This design was run with modified .lib files in place of the original ASAP7 PDK's. Gate delays, capacitances and power were changed (see the excerpt below), so these are not the results of the original ASAP7. The PDK's .lef, .gds and wire RC files are unchanged.

==> src/rtl/i2c_cmd_arbiter.sv <==
// Round-robin arbiter sharing one I2C codec register-write engine among N_REQ requesters,
// with retry on NACK/timeout and per-requester done/error reporting.
module i2c_cmd_arbiter #(
    parameter int unsigned N_REQ     = 3,
    parameter logic [7:0]  DEV_ADDR  = 8'h34,
    parameter int unsigned MAX_RETRY = 2,
    parameter int unsigned TIMEOUT   = 4096
) (
    input  logic               i_clk,
    input  logic               i_rst,
    input  logic [N_REQ-1:0]   i_req,
    input  logic [N_REQ*7-1:0] i_reg_addr,
    input  logic [N_REQ*9-1:0] i_reg_data,
    output logic [N_REQ-1:0]   o_grant,
    output logic [N_REQ-1:0]   o_done,
    output logic [N_REQ-1:0]   o_err,
    output logic               o_busy,
    output logic               o_eng_start,
    output logic [23:0]        o_eng_frame,
    input  logic               i_eng_busy,
    input  logic               i_eng_done,
    input  logic               i_eng_ack_err
);

    localparam int unsigned PW = (N_REQ > 1) ? $clog2(N_REQ) : 1;
    localparam int unsigned SW = PW + 1;
    localparam int unsigned TW = (TIMEOUT > 1) ? $clog2(TIMEOUT) : 1;
    localparam int unsigned RW = (MAX_RETRY > 0) ? $clog2(MAX_RETRY + 1) : 1;

    localparam logic [1:0] ST_IDLE  = 2'd0;
    localparam logic [1:0] ST_ISSUE = 2'd1;
    localparam logic [1:0] ST_WAIT  = 2'd2;

    logic [1:0]    state_q, state_d;
    logic [PW-1:0] ptr_q, ptr_d;
    logic [PW-1:0] owner_q, owner_d;
    logic [RW-1:0] retry_q, retry_d;
    logic [TW-1:0] timer_q, timer_d;
    logic [23:0]   frame_q, frame_d;

    logic [2*N_REQ-1:0] req_dbl_c;
    logic [N_REQ-1:0]   req_rot_c;
    logic [N_REQ-1:0]   scan_c;
    logic               found_c;
    logic [PW-1:0]      off_c;
    logic [SW-1:0]      sum_c;
    logic [PW-1:0]      win_c;
    logic [6:0]         sel_addr_c;
    logic [8:0]         sel_data_c;
    logic [PW-1:0]      ptr_next_c;
    logic [N_REQ-1:0]   owner_oh_c;

    logic [N_REQ-1:0]   grant_c;
    logic [N_REQ-1:0]   done_c;
    logic [N_REQ-1:0]   err_c;
    logic               start_c;
    logic               fail_c;

    // Round-robin winner: rotate requests so ptr sits at bit 0, take the first set bit.
    always_comb begin
        req_dbl_c = {i_req, i_req};
        req_rot_c = N_REQ'(req_dbl_c >> ptr_q);
        scan_c    = req_rot_c;
        found_c   = 1'b0;
        off_c     = '0;
        for (int i = 0; i < N_REQ; i++) begin
            if (!found_c && scan_c[0]) begin
                found_c = 1'b1;
                off_c   = PW'(i);
            end
            scan_c = scan_c >> 1;
        end
        sum_c      = {1'b0, ptr_q} + {1'b0, off_c};
        win_c      = (sum_c >= SW'(N_REQ)) ? PW'(sum_c - SW'(N_REQ)) : PW'(sum_c);
        sel_addr_c = 7'(i_reg_addr >> (7 * win_c));
        sel_data_c = 9'(i_reg_data >> (9 * win_c));
        ptr_next_c = (owner_q == PW'(N_REQ - 1)) ? '0 : owner_q + PW'(1);
        owner_oh_c = N_REQ'(1) << owner_q;
    end

    // Next-state and pulse outputs.
    always_comb begin
        state_d = state_q;
        ptr_d   = ptr_q;
        owner_d = owner_q;
        retry_d = retry_q;
        timer_d = timer_q;
        frame_d = frame_q;
        grant_c = '0;
        done_c  = '0;
        err_c   = '0;
        start_c = 1'b0;
        fail_c  = 1'b0;
        case (state_q)
            ST_IDLE: begin
                if (|i_req) begin
                    grant_c = N_REQ'(1) << win_c;
                    frame_d = {DEV_ADDR, sel_addr_c, sel_data_c};
                    owner_d = win_c;
                    retry_d = '0;
                    state_d = ST_ISSUE;
                end
            end
            ST_ISSUE: begin
                if (!i_eng_busy) begin
                    start_c = 1'b1;
                    timer_d = '0;
                    state_d = ST_WAIT;
                end
            end
            ST_WAIT: begin
                timer_d = timer_q + TW'(1);
                if (i_eng_done) begin
                    if (!i_eng_ack_err) begin
                        done_c  = owner_oh_c;
                        ptr_d   = ptr_next_c;
                        state_d = ST_IDLE;
                    end else begin
                        fail_c = 1'b1;
                    end
                end else if (timer_q == TW'(TIMEOUT - 1)) begin
                    fail_c = 1'b1;
                end
                if (fail_c) begin
                    if (retry_q < RW'(MAX_RETRY)) begin
                        retry_d = retry_q + RW'(1);
                        state_d = ST_ISSUE;
                    end else begin
                        err_c   = owner_oh_c;
                        ptr_d   = ptr_next_c;
                        state_d = ST_IDLE;
                    end
                end
            end
            default: state_d = ST_IDLE;
        endcase
    end

    always_ff @(posedge i_clk) begin
        if (i_rst) begin
            state_q <= ST_IDLE;
            ptr_q   <= '0;
            owner_q <= '0;
            retry_q <= '0;
            timer_q <= '0;
            frame_q <= '0;
        end else begin
            state_q <= state_d;
            ptr_q   <= ptr_d;
            owner_q <= owner_d;
            retry_q <= retry_d;
            timer_q <= timer_d;
            frame_q <= frame_d;
        end
    end

    // Pulses are suppressed while reset is asserted so nothing is handed out that reset will discard.
    assign o_grant     = i_rst ? '0 : grant_c;
    assign o_done      = i_rst ? '0 : done_c;
    assign o_err       = i_rst ? '0 : err_c;
    assign o_eng_start = i_rst ? 1'b0 : start_c;
    assign o_busy      = (state_q != ST_IDLE);
    assign o_eng_frame = frame_q;

endmodule

==> config.mk <==
export PLATFORM = asap7
export DESIGN_NAME = i2c_cmd_arbiter
export DESIGN_NICKNAME = d
export VERILOG_FILES = /design/src/rtl/i2c_cmd_arbiter.sv
export SDC_FILE = /design/constraint.sdc
export NUM_CORES = 1
export LEC_CHECK = 0
export BUFFER_PORTS_ARGS = -buffer_cell BUFx4_ASAP7_75t_R
export CELL_PAD_IN_SITES_DETAIL_PLACEMENT = 1
export CELL_PAD_IN_SITES_GLOBAL_PLACEMENT = 1
export CORE_MARGIN = 2.5
export CORE_UTILIZATION = 41
export CORNER = TC
export CTS_BUF_LIST = BUFx4_ASAP7_75t_R
export CTS_CLUSTER_DIAMETER = 50
export CTS_CLUSTER_SIZE = 20
export DETAILED_ROUTE_END_ITERATION = 10
export PLACE_DENSITY_LB_ADDON = 0.12
export SLEW_MARGIN = 25
export SYNTH_ARGS = -nofsm -noshare
export SYNTH_HDL_FRONTEND = slang
export SYNTH_SLANG_ARGS = --single-unit
export TC_NLDM_LIB_FILES = /design/modified/asap7sc7p5t_AO_RVT_TT_nldm_211120.lib /design/modified/asap7sc7p5t_INVBUF_RVT_TT_nldm_220122.lib /design/modified/asap7sc7p5t_OA_RVT_TT_nldm_211120.lib /design/modified/asap7sc7p5t_SIMPLE_RVT_TT_nldm_211120.lib /design/modified/asap7sc7p5t_SEQ_RVT_TT_nldm_220123.lib
==> constraint.sdc <==
# times in ps, capacitances in fF
create_clock -name i_clk -period 405 [get_ports i_clk]
set_input_delay 121.5 -clock i_clk [delete_from_list [all_inputs] [get_ports i_clk]]
set_output_delay 121.5 -clock i_clk [all_outputs]
set_load 2 [all_outputs]
==> asap7_excerpts/config.mk <==
# From asap7/config.mk (excerpt)
# A value set with ?= is a default, which the design's own settings replace.
export DONT_USE_CELLS          = *x1p*_ASAP7* *xp*_ASAP7*
export DONT_USE_CELLS          += SDF* ICG*
export IO_PLACER_H             ?= M4
export IO_PLACER_V             ?= M5
export PLACE_DENSITY ?= 0.60
export MIN_ROUTING_LAYER       ?= M2
export MIN_CLK_ROUTING_LAYER   ?= M4
export MAX_ROUTING_LAYER       ?= M7
==> asap7_excerpts/tech.lef <==
# From asap7/lef/asap7_tech_1x_201209.lef (excerpt)
LAYER M2
  TYPE ROUTING ;
  DIRECTION HORIZONTAL ;
  WIDTH 0.018 ;
  PITCH 0.045 0.036 ;
END M2
LAYER M3
  TYPE ROUTING ;
  DIRECTION VERTICAL ;
  PITCH 0.036 ;
  WIDTH 0.018 ;
END M3
LAYER M4
  TYPE ROUTING ;
  DIRECTION HORIZONTAL ;
  PITCH 0.048 ;
  WIDTH 0.024 ;
END M4
LAYER M5
  TYPE ROUTING ;
  DIRECTION VERTICAL ;
  PITCH 0.048 ;
  WIDTH 0.024 ;
END M5
LAYER M6
  TYPE ROUTING ;
  DIRECTION HORIZONTAL ;
  PITCH 0.064 ;
  WIDTH 0.032 ;
END M6
LAYER M7
  TYPE ROUTING ;
  DIRECTION VERTICAL ;
  PITCH 0.064 ;
  WIDTH 0.032 ;
  TYPE ROUTING ;
  DIRECTION VERTICAL ;
END M7
# From asap7/lef/asap7sc7p5t_28_R_1x_220121a.lef (excerpt)
SITE asap7sc7p5t
  CLASS CORE ;
  SIZE 0.054 BY 0.270 ;
END asap7sc7p5t
==> asap7_excerpts/setRC.tcl <==
# From asap7/setRC.tcl (excerpt)
# Resistance in kohm and capacitance in fF, per um of wire. Final timing uses extracted values instead.
set_layer_rc -layer M2 -resistance 4.62311E-02 -capacitance 1.84542E-01
set_layer_rc -layer M3 -resistance 3.63251E-02 -capacitance 1.53955E-01
set_layer_rc -layer M4 -resistance 2.03083E-02 -capacitance 1.89434E-01
set_layer_rc -layer M5 -resistance 1.93005E-02 -capacitance 1.71593E-01
set_layer_rc -layer M6 -resistance 1.18619E-02 -capacitance 1.76146E-01
set_layer_rc -layer M7 -resistance 1.25311E-02 -capacitance 1.47030E-01
set_wire_rc -signal -resistance 3.23151E-02 -capacitance 1.73323E-01
set_wire_rc -clock -resistance 5.13971E-02 -capacitance 1.44549E-01
==> asap7_excerpts/modified/cells.lib <==
/* modified .lib: these are not the original PDK's values */
/* Excerpt of the modified library that the flow read. Cells: for some kinds of gate, the type with
   the most total area after synthesis of the first run. It also covers part of the worst setup path
   after synthesis of the first run. Delay tables are given for some arcs of that path, cut to the
   rows and columns near its slews and loads. Further tables are examples, with their first few
   index points only. Units and nominal conditions, the same in each file, are given once. Other
   cells, attributes and tables are omitted. */
/* /design/modified/asap7sc7p5t_AO_RVT_TT_nldm_211120.lib (modified) */
library (asap7sc7p5t_AO_RVT_TT_nldm_211120) {
  delay_model : table_lookup;
  capacitive_load_unit (1,ff);
  leakage_power_unit : "1pW";
  time_unit : "1ps";
  voltage_unit : "1V";
  nom_voltage : 0.7;
  lu_table_template (delay_template_7x7_x1) {
    variable_1 : input_net_transition;
    variable_2 : total_output_net_capacitance;
  }
  cell (AOI211x1_ASAP7_75t_R) {
    area : 0.17496;
    pin (Y) {
      direction : output;
      function : "(!A1 * !B * !C) + (!A2 * !B * !C)";
      max_capacitance : 46.08;
      timing () {
        related_pin : "A2";
        timing_sense : negative_unate;
        timing_type : combinational;
        cell_fall (delay_template_7x7_x1) {
          index_1 ("5, 10");
          index_2 ("5.76, 11.52");
          values ( \
            "29.8678, 52.1708", \
            "30.9369, 53.2382" \
          );
        }
      }
    }
    pin (A1) {
      direction : input;
      capacitance : 0.837779;
    }
    pin (A2) {
      direction : input;
      capacitance : 0.923159;
    }
    pin (B) {
      direction : input;
      capacitance : 0.898285;
    }
    pin (C) {
      direction : input;
      capacitance : 0.983474;
    }
  }
  cell (AOI21x1_ASAP7_75t_R) {
    area : 0.11664;
    leakage_power () {
      value : 208.213;
    }
    pin (Y) {
      direction : output;
      function : "(!A1 * !B) + (!A2 * !B)";
      max_capacitance : 23.04;
    }
    pin (A1) {
      direction : input;
      capacitance : 1.13477;
    }
    pin (A2) {
      direction : input;
      capacitance : 0.982555;
    }
    pin (B) {
      direction : input;
      capacitance : 1.15706;
    }
  }
}
/* /design/modified/asap7sc7p5t_INVBUF_RVT_TT_nldm_220122.lib (modified) */
library (asap7sc7p5t_INVBUF_RVT_TT_nldm_211120) {
  lu_table_template (delay_template_7x7_x1) {
    variable_1 : input_net_transition;
    variable_2 : total_output_net_capacitance;
  }
  cell (BUFx2_ASAP7_75t_R) {
    area : 0.0729;
    leakage_power () {
      value : 178.718;
    }
    pin (Y) {
      direction : output;
      function : "A";
      max_capacitance : 92.16;
      timing () {
        related_pin : "A";
        timing_sense : positive_unate;
        timing_type : combinational;
        cell_rise (delay_template_7x7_x1) {
          index_1 ("5, 10, 20");
          index_2 ("1.44, 2.88, 5.76");
          values ( \
            "15.9394, 19.0601, 24.6836", \
            "17.6125, 20.6677, 26.3942", \
            "20.6532, 23.729, 29.3276" \
          );
        }
      }
    }
    pin (A) {
      direction : input;
      capacitance : 0.657163;
    }
  }
  cell (INVx1_ASAP7_75t_R) {
    area : 0.04374;
    leakage_power () {
      value : 71.1107;
    }
    pin (Y) {
      direction : output;
      function : "!A";
      max_capacitance : 46.08;
      timing () {
        related_pin : "A";
        timing_sense : negative_unate;
        timing_type : combinational;
        cell_rise (delay_template_7x7_x1) {
          index_1 ("10, 20");
          index_2 ("0.72, 1.44, 2.88");
          values ( \
            "8.52537, 11.3836, 16.9666", \
            "11.3613, 14.9632, 20.7413" \
          );
        }
      }
    }
    pin (A) {
      direction : input;
      capacitance : 0.570334;
    }
  }
}
/* /design/modified/asap7sc7p5t_OA_RVT_TT_nldm_211120.lib (modified) */
library (asap7sc7p5t_OA_RVT_TT_nldm_211120) {
  lu_table_template (delay_template_7x7_x1) {
    variable_1 : input_net_transition;
    variable_2 : total_output_net_capacitance;
  }
  power_lut_template (power_template_7x7_x1) {
    variable_1 : input_transition_time;
    variable_2 : total_output_net_capacitance;
  }
  cell (OA21x2_ASAP7_75t_R) {
    area : 0.10206;
    leakage_power () {
      value : 245.394;
    }
    pin (Y) {
      direction : output;
      function : "(A1 * B) + (A2 * B)";
      max_capacitance : 92.16;
      timing () {
        related_pin : "A1";
        timing_sense : positive_unate;
        timing_type : combinational;
        cell_rise (delay_template_7x7_x1) {
          index_1 ("5, 10, 20");
          index_2 ("1.44, 2.88");
          values ( \
            "16.6176, 19.523", \
            "17.8158, 20.7193", \
            "20.4237, 23.2831" \
          );
        }
      }
      internal_power () {
        related_pin : "B";
        when : "(!A1 * A2)";
        rise_power (power_template_7x7_x1) {
          index_1 ("5, 10, 20");
          index_2 ("1.44, 2.88");
          values ( \
            "0.111561, 0.116952", \
            "0.109182, 0.114411", \
            "0.106495, 0.108915" \
          );
        }
      }
    }
    pin (A1) {
      direction : input;
      capacitance : 0.549137;
    }
    pin (A2) {
      direction : input;
      capacitance : 0.579042;
    }
    pin (B) {
      direction : input;
      capacitance : 0.566927;
    }
  }
}
/* /design/modified/asap7sc7p5t_SIMPLE_RVT_TT_nldm_211120.lib (modified) */
library (asap7sc7p5t_SIMPLE_RVT_TT_nldm_211120) {
  lu_table_template (delay_template_7x7_x1) {
    variable_1 : input_net_transition;
    variable_2 : total_output_net_capacitance;
  }
  power_lut_template (power_template_7x7_x1) {
    variable_1 : input_transition_time;
    variable_2 : total_output_net_capacitance;
  }
  cell (AND4x1_ASAP7_75t_R) {
    area : 0.10206;
    leakage_power () {
      value : 130.821;
    }
    pin (Y) {
      direction : output;
      function : "(A * B * C * D)";
      max_capacitance : 46.08;
      timing () {
        related_pin : "A";
        timing_sense : positive_unate;
        timing_type : combinational;
        cell_rise (delay_template_7x7_x1) {
          index_1 ("5, 10, 20");
          index_2 ("0.72, 1.44");
          values ( \
            "18.2272, 21.0821", \
            "19.0084, 21.8878", \
            "20.817, 23.6689" \
          );
        }
      }
    }
    pin (A) {
      direction : input;
      capacitance : 0.624351;
    }
    pin (B) {
      direction : input;
      capacitance : 0.580147;
    }
    pin (C) {
      direction : input;
      capacitance : 0.576769;
    }
    pin (D) {
      direction : input;
      capacitance : 0.596168;
    }
  }
  cell (NAND2x1_ASAP7_75t_R) {
    area : 0.08748;
    leakage_power () {
      value : 145.977;
    }
    pin (Y) {
      direction : output;
      function : "(!A) + (!B)";
      max_capacitance : 46.08;
      timing () {
        related_pin : "A";
        timing_sense : negative_unate;
        timing_type : combinational;
        cell_rise (delay_template_7x7_x1) {
          index_1 ("5, 10");
          index_2 ("0.72, 1.44, 2.88");
          values ( \
            "8.82053, 11.3401, 16.2544", \
            "10.2786, 12.8809, 17.7788" \
          );
        }
      }
      internal_power () {
        related_pin : "B";
        rise_power (power_template_7x7_x1) {
          index_1 ("5, 10, 20");
          index_2 ("0.72, 1.44");
          values ( \
            "0.0988865, 0.10282", \
            "0.0949962, 0.0980781", \
            "0.0911477, 0.0934927" \
          );
        }
      }
    }
    pin (A) {
      direction : input;
      capacitance : 0.821852;
    }
    pin (B) {
      direction : input;
      capacitance : 0.821975;
    }
  }
  cell (NOR2x1_ASAP7_75t_R) {
    area : 0.08748;
    leakage_power () {
      value : 64.8296;
    }
    pin (Y) {
      direction : output;
      function : "(!A * !B)";
      max_capacitance : 46.08;
      timing () {
        related_pin : "A";
        timing_sense : negative_unate;
        timing_type : combinational;
        cell_rise (delay_template_7x7_x1) {
          index_1 ("5, 10");
          index_2 ("0.72, 1.44");
          values ( \
            "7.12204, 9.27502", \
            "8.27587, 10.4459" \
          );
        }
      }
    }
    pin (A) {
      direction : input;
      capacitance : 0.981333;
    }
    pin (B) {
      direction : input;
      capacitance : 0.996836;
    }
  }
  cell (OR3x1_ASAP7_75t_R) {
    area : 0.08748;
    leakage_power () {
      value : 150.155;
    }
    pin (Y) {
      direction : output;
      function : "(A) + (B) + (C)";
      max_capacitance : 46.08;
      timing () {
        related_pin : "A";
        timing_sense : positive_unate;
        timing_type : combinational;
        cell_fall (delay_template_7x7_x1) {
          index_1 ("40, 80");
          index_2 ("0.72, 1.44, 2.88");
          values ( \
            "27.3999, 30.261, 34.9236", \
            "33.7711, 36.7002, 41.4947" \
          );
        }
      }
    }
    pin (A) {
      direction : input;
      capacitance : 0.526443;
    }
    pin (B) {
      direction : input;
      capacitance : 0.492225;
    }
    pin (C) {
      direction : input;
      capacitance : 0.49248;
    }
  }
  cell (OR4x1_ASAP7_75t_R) {
    area : 0.10206;
    pin (Y) {
      direction : output;
      function : "(A) + (B) + (C) + (D)";
      max_capacitance : 46.08;
      timing () {
        related_pin : "B";
        timing_sense : positive_unate;
        timing_type : combinational;
        cell_fall (delay_template_7x7_x1) {
          index_1 ("5, 10, 20, 40");
          index_2 ("0.72, 1.44");
          values ( \
            "26.7836, 29.9569", \
            "27.5771, 30.7585", \
            "29.2783, 32.4513", \
            "32.898, 36.0603" \
          );
        }
      }
    }
    pin (A) {
      direction : input;
      capacitance : 0.530596;
    }
    pin (B) {
      direction : input;
      capacitance : 0.491151;
    }
    pin (C) {
      direction : input;
      capacitance : 0.487522;
    }
    pin (D) {
      direction : input;
      capacitance : 0.504836;
    }
  }
  cell (TIELOx1_ASAP7_75t_R) {
    area : 0.04374;
    leakage_power () {
      value : 1.47348;
    }
    pin (L) {
      direction : output;
      function : "0";
    }
  }
}
/* /design/modified/asap7sc7p5t_SEQ_RVT_TT_nldm_220123.lib (modified) */
library (asap7sc7p5t_SEQ_RVT_TT_nldm_220123) {
  lu_table_template (delay_template_7x7) {
    variable_1 : input_net_transition;
    variable_2 : total_output_net_capacitance;
  }
  power_lut_template (passive_power_template_7x1) {
    variable_1 : input_transition_time;
  }
  cell (DFFHQNx1_ASAP7_75t_R) {
    area : 0.2916;
    leakage_power () {
      value : 319.334;
    }
    pin (QN) {
      direction : output;
      function : "IQN";
      max_capacitance : 46.08;
      timing () {
        related_pin : "CLK";
        timing_sense : non_unate;
        timing_type : rising_edge;
        cell_rise (delay_template_7x7) {
          index_1 ("5, 10, 20");
          index_2 ("0.72, 1.44");
          values ( \
            "23.9117, 26.3968", \
            "24.7918, 27.2797", \
            "26.4535, 28.9422" \
          );
        }
      }
    }
    pin (CLK) {
      direction : input;
      capacitance : 0.498473;
      internal_power () {
        when : "(!D * !QN)";
        fall_power (passive_power_template_7x1) {
          index_1 ("5, 10, 20");
          values ( \
            "0.355779, 0.353651, 0.349994" \
          );
        }
      }
    }
    pin (D) {
      direction : input;
      capacitance : 0.586763;
    }
    ff (IQN,IQNN) {
      clocked_on : "CLK";
      next_state : "!D";
    }
  }
}
# results with the modified .lib
# Cells and area after synthesis of the first run, for the excerpt's cell types
# cell n total_area_um2
set synth_cells_by_type {}
lappend synth_cells_by_type {DFFHQNx1 37 10.789}
lappend synth_cells_by_type {OA21x2 40 4.082}
lappend synth_cells_by_type {NAND2x1 29 2.537}
lappend synth_cells_by_type {AND4x1 19 1.939}
lappend synth_cells_by_type {INVx1 39 1.706}
lappend synth_cells_by_type {BUFx2 20 1.458}
lappend synth_cells_by_type {OR3x1 16 1.400}
lappend synth_cells_by_type {AOI21x1 9 1.050}
lappend synth_cells_by_type {AOI211x1 3 0.525}
lappend synth_cells_by_type {OR4x1 4 0.408}
lappend synth_cells_by_type {NOR2x1 3 0.262}
lappend synth_cells_by_type {TIELOx1 1 0.044}
lappend synth_cells_by_type {{types not in the excerpt (20)} 95 12.510}
lappend synth_cells_by_type {total 315 38.710}

# Cell delays on the worst setup path before layout of the first run
# Ideal clock, no wire load.
dict set report synth_launch {
  path_kind {in2out}
  port_arrival_ps 121.5
}
# cell arc edge_in_out in_slew_ps fanout load_cap_fF cell_delay_ps
set synth_path_arcs {}
lappend synth_path_arcs {OR2x2 {B to Y} {rise to rise} 0.0 2 1.77 13.2}
lappend synth_path_arcs {AOI211x1 {A2 to Y} {rise to fall} 9.8 8 7.24 36.6}
lappend synth_path_arcs {OR3x1 {A to Y} {fall to fall} 67.7 4 2.11 36.9}
lappend synth_path_arcs {OR4x1 {B to Y} {fall to fall} 17.5 1 0.57 28.2}
lappend synth_path_arcs {INVx1 {A to Y} {fall to rise} 10.2 1 2.00 13.6}
dict set report synth_path_end {
  t_arrival_ps 250.1
  required_time_ps 283.5
  slack_ps 33.4
}

# results with the modified .lib
==> metrics, run 1 <==
outcome=finished clean; Hold Worst Slack=between 30 and 40 ps; Power Total=0.219 mW; sequential area share after synthesis=between 20 and 30%; final-report max-slew violation count=0; DP Worst Slack=14.7 ps; Critical Path RT=about 280 ps; setup_tns=0 ps; Synth Warn #=1; max_slew headroom=between 60 and 70%; critical path's slowest cell=OR3x1; CTS tree=built; minimum clock period=just under 400 ps; CP startpoint kind=input pin; leakage dissipation=roughly 63 nW; Clock Path Buffers=2; fin area=roughly 50 um^2; Crit path max-delay family=buffers and inverters; Register Area=about 11 um^2; Layout Area Growth over Synthesis=26.7%; WL M2=~420 um; core footprint=just over 90 um^2; HPWL Detailed=roughly 840 um; largest net degree at the start of global routing=25; CTS Buf Count=5; Final WS setup=15.1 ps; cells after synthesis=between 300 and 400; clock latency on the worst-skew pair=roughly 54 ps; critical path class=input pin to output port; Max Cap Viol=0; All-Layer GR Usage=5.92%; Netlist cell types=32; WP buf/inv=4; final period utilization=96.3%; Die Y=14.7 um; number of fill cells=about 700; area used by multi-input combinational logic=~24 um^2; clk_skew=~3.3 ps; clk sinks=37; count of final setup violators=0; Worst-Margin Slew=98.6 ps; dominant cells by area after synthesis=DFFHQNx1, OA21x2, OA31x2, NAND2x1, OAI22x1; Root Driver=BUFx4; first-pass GRT wire length=roughly 1.6 mm; crit path max fanout=6; Final ANT Viol Nets=0; Synth Flop Type=DFFHQNx1; Synth Register Bits=37; Final Hold Viols=0; hold_buf cts=0; share of cells above drive strength 1=47.1%; vias in the first global route=a little over 3000; Post-Syn Area per Cell=around 0.12 um^2; die width=roughly 15 um; H-tree levels=2; Tightest Hold Check Type=register to register; DRC=0; vias per inst=6.78; GPL Wtd Cong=roughly 0.53; Crit. End Element=output port; ys async rst share=0%; Syn Std Cell Area=38.7 um^2; NumNets Final=450; initial core utilization=around 42%; RSZ-0062 raised after global routing=no; DR WL M4=~120 um; Yosys top cell area share=between 20 and 30%; Vias=approximately 3200; top-count cell post-synth=OA21x2; DR iter-0 viols=78; I/O pin total=between 90 and 100; routed length per placed instance=approximately 2.3 um; DIE AREA=between 200 and 250 um^2; iteration count of the initial detailed-routing pass=3; worst path cell trace=BUFx4 -> INVx2 -> AOI211x1 -> OR3x1 -> OR4x1 -> INVx1 -> BUFx4; most used cell, CP=BUFx4; DR WL M3=approximately 450 um; crit-path max cell delay=30 ps; cell taking the most area after synthesis=DFFHQNx1; GRT Residual Overflow=0; row count=35; WP data arrival=~270 ps; Placed Area=about 48 um^2; most frequent cells after synthesis=OA21x2, INVx1, DFFHQNx1; Ant. Diodes=0; Worst-path clk slew=24 ps; post-cts resize count=0; total routed wirelength=~1.1 mm; # port buffers=85; Pwr per Cell Area=4460 mW/mm^2; peak supply drop=~1.3 mV; Max Freq=about 2.6 GHz
[report_power, final]
group / total, mW / internal, mW / leakage, nW / switching [mW]
sequential: 0.0788 / 0.0728 / 11.4 / 0.00591
combinational: 0.0793 / 0.0338 / 50.1 / 0.0454
clock: 0.0605 / 0.0176 / 1.17 / 0.0428
[what timing repair did]
action	4_1_cts	5_1_grt
setup buffers	0	1
endpoints found under the setup margin	0	2
endpoints found under the hold margin	0	0
[metrics by stage]
| stage | util [%] | instances |
|---|---|---|
| detailed placement | 52.8 | 456 |
| global route | 53.7 | 465 |
| global placement | 52.8 | 456 |
| finish | 53.7 | 465 |
| floorplan | - | 319 |
| CTS | 53.6 | 464 |
[layout make-up]
class | count | area share, %
multi-input cells | 210 | 48.7
repair buffers | 95 | 19.6
clock inverters | 3 | 0.505
inverters | 40 | 3.60
tie cells | 5 | 0.446
well taps | 70 | 4.16
clock buffers | 5 | 1.04
flip-flops and latches | 37 | 22.0
[routing by layer]
| layer | vias up | part of all wire [%] | GRT usage (%) |
|---|---|---|---|
| M5 | 0 | 7.4 | 3.05 |
| M4 | 48 | 11 | 3.38 |
| M1 | 1265 | - | - |
| M7 | - | 0 | 0 |
| M3 | 158 | 42 | 10.3 |
| M6 | 0 | 0 | 0 |
| M2 | 1681 | 40 | 12.6 |
[cells by family after synthesis]
family	after synthesis	share of synthesized area [%]
AOI/OAI and AO/OA	110	37.6
other	1	0.113
buffers and inverters	67	10.4
DFF	37	27.9
and+or+nand+nor	100	24.1
[path summary, 6_finish.rpt]
check	slack [ps]	depth (start not counted)	from	endpoint
setup / recovery	15	7	i_req[1]	o_grant[2]
hold / removal	34	1	ptr_q[1]$_SDFFE_PP0P_	ptr_q[1]$_SDFFE_PP0P_
setup reg to reg	197	5	state_q[0]$_SDFFE_PP0P_	o_eng_frame[0]$_SDFFE_PP0P_
hold reg to reg	34	1	ptr_q[1]$_SDFFE_PP0P_	ptr_q[1]$_SDFFE_PP0P_
[cells in the final DEF, fill, tap and decap left out, types with 2 or more instances in the layout]
cell type	instances
AO21x1	10
NOR2x1	3
BUFx3	9
OAI21x1	7
AOI211x1	3
DFFHQNx1	37
OA31x2	16
AND3x1	8
AOI21x1	9
INVx1	39
AND2x2	9
OR2x2	6
BUFx4	90
INVx2	2
OAI22x1	17
OA211x2	4
OR4x1	4
NAND2x1	29
AND3x2	2
OR3x1	16
AND4x1	19
OA21x2	40
TIELOx1	5
[state kept, by name, indices dropped and copies added, names as in the netlist]
| name | count |
|---|---|
| owner_q | 2 |
| timer_q | 12 |
| retry_q | 2 |
| ptr_q | 2 |
| o_eng_frame | 17 |
| state_q | 2 |
Note: power is estimated with default switching activity, not from simulation.
==> run 2, diff against run 1 <==
--- a/config.mk
+++ b/config.mk
@@ -9,12 +9,13 @@
 export CELL_PAD_IN_SITES_DETAIL_PLACEMENT = 1
 export CELL_PAD_IN_SITES_GLOBAL_PLACEMENT = 1
 export CORE_MARGIN = 2.5
-export CORE_UTILIZATION = 41
+export CORE_UTILIZATION = 40
 export CORNER = TC
 export CTS_BUF_LIST = BUFx4_ASAP7_75t_R
 export CTS_CLUSTER_DIAMETER = 50
 export CTS_CLUSTER_SIZE = 20
 export DETAILED_ROUTE_END_ITERATION = 10
+export MAX_ROUTING_LAYER = M5
 export PLACE_DENSITY_LB_ADDON = 0.12
 export SLEW_MARGIN = 25
 export SYNTH_ARGS = -nofsm -noshare
# results with the modified .lib
==> run 2 against run 1 <==
Compared with the run above:
- first-iteration DRC count decreased by 73%
- via count down 3.3%
- sequential power about the same
- clock skew fell by 0.10 ps
- largest cell class unchanged
- cell count shrank 0.22%
- combinational power down 1%
- core utilization down 0.81 points
- cell area fell by 0.42%
- power fell by 2.2%
- maximum frequency is 1.3% lower
- global-route usage is 1.3 points higher
- non-clock buffer count fell by 1
==> metrics, run 2 (synthesized netlist as in run 1, its figures left out) <==
RSZ-0062 raised after global routing=no; final-report max-slew violation count=0; Clock Path Buffers=2; R2R depth=5; minimum clock period=395 ps; Final Hold Viols=0; leakage dissipation=between 60 and 70 nW; first-pass GRT wire length=around 1.6 mm; clock latency on the worst-skew pair=around 53 ps; final period utilization=a little over nine tenths; top routing layer used=M5; DP Cell Count=about 460; R2R Setup Slk=180 ps; row count=35; hold_buf cts=0; Critical Path RT=between 200 and 300 ps; Min-Delay Startpoint=ptr_q[1]$_SDFFE_PP0P_; Worst-Margin Slew=roughly 130 ps; core footprint=a little over 90 um^2; Final ANT Viol Nets=0; CTS tree=built; initial core utilization=41.9%; DRC=0; worst path cell trace=OR3x1 -> OR4x2 -> OAI21x1 -> AND5x1 -> AND3x2 -> BUFx4; Tightest Hold Check Type=register to register; post-CTS setup buffers=0; largest net degree at the start of global routing=35; reg-to-reg startpoint=state_q[0]$_SDFFE_PP0P_; I/O pin total=91; HPWL Detailed=about 840 um; crit path max fanout=7; post-cts resize count=0; iteration count of the initial detailed-routing pass=2; DR WL M4=between 90 and 100 um; Layout Cells excl Fill=around 460; share of cells above drive strength 1=~47%; CTS Buf Count=5; GRT Residual Overflow=0; most frequent cells in the layout=BUFx4, OA21x2, INVx1; Power Total=~0.21 mW; DP Worst Slack=approximately 13 ps; Ant. Diodes=0; crit-path max cell delay=between 40 and 50 ps; outcome=finished clean; vias per inst=about 6.6; Die Y=roughly 15 um; count of final setup violators=0; Final WS setup=approximately 10 ps; critical path's slowest cell=OR4x2; Root Driver=BUFx4; Hold Worst Slack=32.6 ps; DR iter-0 viols=21; commonest non-fill, non-tap cell in the layout=BUFx4; Worst-path clk slew=~23 ps; NumNets Final=around 450; Hold Path Cell Cnt=1; Pwr per Cell Area=4380 mW/mm^2; Layout Area Growth over Synthesis=26.2%; peak supply drop=~1.4 mV; clk sinks=37; WL M2=approximately 350 um; total routed wirelength=between 1 and 1.5 mm; setup_tns=0 ps; Hold Path Sink=ptr_q[1]$_SDFFE_PP0P_; Max Cap Viol=0; GPL Wtd Cong=0.568; Layout Utilization=52.9%; worst reg2reg endpoint=o_eng_frame[14]$_SDFFE_PP0P_; max reg flops=17; H-tree levels=2; max_slew headroom=between 50% and 60%; critical path class=register to output port; die width=14.8 um; Crit. End Element=output port; # port buffers=85; routed length per placed instance=2.19 um; Placed Area=between 40 and 50 um^2; DR WL M3=between 400 and 500 um; fin area=48.8 um^2; All-Layer GR Usage=under 10%; Vias=just over 3000; CP startpoint kind=register; clk_skew=around 3.2 ps; WP data arrival=~270 ps; DIE AREA=~220 um^2; Max Freq=2.53 GHz; number of fill cells=between 600 and 700; vias in the first global route=3082
==> run 2: changes by cell type in the layout (fill, tap and decap cells not counted) <==
cell and delta:
BUFx6f -1, INVx2 +1, INVx3 +1, INVx4 -1, INVx5 -1
==> run 2: worst max-delay path: cells and delay by family, from the launching register on <==
family / cells / cell delay (ps)
DFF: 1 / 34
AOI/OAI and AO/OA: 1 / 28
buffers and inverters: 1 / 22
and+or+nand+nor: 4 / 133
==> run 2: where the power goes <==
part / internal (mW) / leakage [nW] / switching, mW / total [mW]
Sequential: 0.0729 / 11.4 / 0.00593 / 0.0788
Clock: 0.0168 / 1.03 / 0.0395 / 0.0564
Combinational: 0.0335 / 49.8 / 0.0450 / 0.0785
==> run 2: how the worst max path moves through the flow <==
| stage | end | start | slack, ps |
|---|---|---|---|
| after detailed placement | o_grant[2] | i_req[1] | 13 |
| final | o_err[2] | timer_q[0]$_SDFFE_PP0P_ | 10 |
| after global routing | o_err[2] | timer_q[0]$_SDFFE_PP0P_ | 0.3 |
| after floorplan | o_grant[2] | i_req[2] | 33 |
| after global placement | o_grant[2] | i_req[1] | 17 |
| after CTS | o_err[1] | timer_q[0]$_SDFFE_PP0P_ | 9 |
==> run 2: area by class of cell <==
class	count	area, um^2	area share, %
well taps	70	2.04	4.18
repair buffers	94	9.46	19.4
tie cells	5	0.219	0.448
inverters	40	1.76	3.61
multi-input cells	210	23.9	48.9
clock inverters	3	0.190	0.388
flip-flops and latches	37	10.8	22.1
clock buffers	5	0.510	1.04
==> run 2: routing by layer <==
layer  up-vias  global-route usage [%]
M5           0                    3.75
M4          62                    2.78
M1        1263                       -
M3         136                    10.6
M6           0                       -
M2        1586                    10.2
M7           -                       -
==> run 3, diff against run 2 <==
--- a/config.mk
+++ b/config.mk
@@ -9,7 +9,7 @@
 export CELL_PAD_IN_SITES_DETAIL_PLACEMENT = 1
 export CELL_PAD_IN_SITES_GLOBAL_PLACEMENT = 1
 export CORE_MARGIN = 2.5
-export CORE_UTILIZATION = 40
+export CORE_UTILIZATION = 41
 export CORNER = TC
 export CTS_BUF_LIST = BUFx4_ASAP7_75t_R
 export CTS_CLUSTER_DIAMETER = 50
==> constraint.sdc (replaced) <==
# times in ps, capacitances in fF
create_clock -name i_clk -period 405 [get_ports i_clk]
set_input_delay 60.75 -clock i_clk [delete_from_list [all_inputs] [get_ports i_clk]]
set_output_delay 60.75 -clock i_clk [all_outputs]
set_load 2 [all_outputs]
# results with the modified .lib
==> run 3 against run 2 <==
Compared with the run above:
- routed wire length grew 3.1%
- core utilization up 0.24 points
- cell count is 1.1% lower
- combinational power decreased by 0.8%
- clock-buffer cell count stayed put
- die area fell by 1.6%
- maximum frequency rose by 19%
- power up 1.7%
- sequential power about the same
- critical endpoint is now o_err[1]
- largest power group unchanged
==> metrics, run 3 (synthesized netlist as in run 1, its figures left out) <==
DIE AREA=about 220 um^2; # port buffers=85; Root Driver=BUFx4; clk sinks=37; Critical Path RT=344 ps; Die Y=approximately 15 um; Worst-Margin Slew=126 ps; critical path class=register to output port; crit-path max cell delay=about 45 ps; largest net degree at the start of global routing=22; count of final setup violators=0; clk_skew=about 3.7 ps; Final Hold Viols=0; minimum clock period=333 ps; GRT Residual Overflow=0; Layout Area Growth over Synthesis=25.3%; post-cts resize count=0; hold_buf cts=0; Max Cap Viol=0; peak supply drop=1.41 mV; core footprint=between 90 and 100 um^2; CTS tree=built; most frequent cells in the layout=BUFx4, OA21x2, INVx1; post-CTS setup buffers=0; Min-Delay Startpoint=ptr_q[1]$_SDFFE_PP0P_; iteration count of the initial detailed-routing pass=2; GPL Wtd Cong=about 0.57; total routed wirelength=about 1.0 mm; max reg flops=17; commonest non-fill, non-tap cell in the layout=BUFx4; DRC=0; vias per inst=between 6 and 7; CP startpoint kind=register; clock latency on the worst-skew pair=approximately 54 ps; first-pass GRT wire length=approximately 1.6 mm; CTS Buf Count=5; Final ANT Viol Nets=0; HPWL Detailed=833 um; Crit. End Element=output port; Max Freq=~3 GHz; RSZ-0062 raised after global routing=no; final-report max-slew violation count=0; number of fill cells=658; Hold Worst Slack=34.7 ps; All-Layer GR Usage=7.54%; NumNets Final=444; Tightest Hold Check Type=register to register; DR iter-0 viols=24; Crit path max-delay family=simple AND/OR/NAND/NOR gates; leakage dissipation=around 62 nW; critical path's slowest cell=OR4x2; vias in the first global route=between 3000 and 4000; reg-to-reg startpoint=state_q[0]$_SDFFE_PP0P_; final period utilization=82.2%; max_slew headroom=60.5%; CP startpoint=timer_q[0]$_SDFFE_PP0P_; H-tree levels=2; row count=35; Pwr per Cell Area=between 4000 and 5000 mW/mm^2; WP buf/inv=1; Worst-path clk slew=roughly 24 ps; Vias=3093; Clock Path Buffers=2; I/O pin total=just over 90; outcome=finished clean; setup_tns=0 ps; worst path cell trace=OR3x1 -> OR4x2 -> OAI21x1 -> AND5x1 -> AND3x2 -> BUFx4; WP data arrival=~270 ps; initial core utilization=between 40 and 50%; routed length per placed instance=around 2.3 um; Ant. Diodes=0; crit path max fanout=7; die width=14.7 um; share of cells above drive strength 1=roughly 46%
## run 3: worst paths after layout
kind                             endpoint  slack, ps  cells past startpoint
max                              o_err[1]         72                      6
min                 ptr_q[1]$_SDFFE_PP0P_         35                      1
max reg2reg  o_eng_frame[15]$_SDFFE_PP0P_        170                      5
min reg2reg         ptr_q[1]$_SDFFE_PP0P_         35                      1
## run 3: area by class of cell
cell class | instances | area [um^2] | area share, %
tie | 5 | 0.219 | 0.451
timing repair buffer | 89 | 9.08 | 18.7
sequential | 37 | 10.8 | 22.2
multi-input combinational | 210 | 23.9 | 49.2
clock buffer | 5 | 0.510 | 1.05
tap | 70 | 2.04 | 4.21
inverter | 40 | 1.76 | 3.64
clock inverter | 3 | 0.248 | 0.511
## run 3: report_power, final
part | switching, mW | internal, mW
combinational | 0.0449 | 0.0329
sequential | 0.00582 | 0.0728
clock | 0.0431 | 0.0177
total | 0.0938 | 0.123
## run 3: worst reg2reg max path, delay by kind of cell (launching register included)
kind / cells / stage delay (ps)
AO/OA/AOI/OAI: 2 / 32
buffers and inverters: 1 / 65
flip-flops: 1 / 39
AND/OR/NAND/NOR: 2 / 91
## run 3: through the flow
stage	total power, mW	std cells	setup WS (ps)	cell area (um^2)	util, %
floorplan	0.137	319	155	38.9	-
global placement	0.160	451	92.9	47.8	52.3
detailed placement	0.160	451	91.6	47.8	52.3
CTS	0.220	459	71.4	48.5	53.1
global route	0.227	459	62.2	48.5	53.1
finish	0.217	459	72.1	48.5	53.1
## run 3: per-layer routing
layer / global-route usage [%] / up-vias / routed length, um / share of wire (%)
M3: 10.4 / 144 / 443 / 42
M1: - / 1253 / - / -
M5: 2.66 / 0 / 76 / 7.3
M6: - / 0 / 0 / 0
M2: 12.4 / 1650 / 407 / 39
M7: - / - / 0 / 0
M4: 3.05 / 46 / 119 / 11
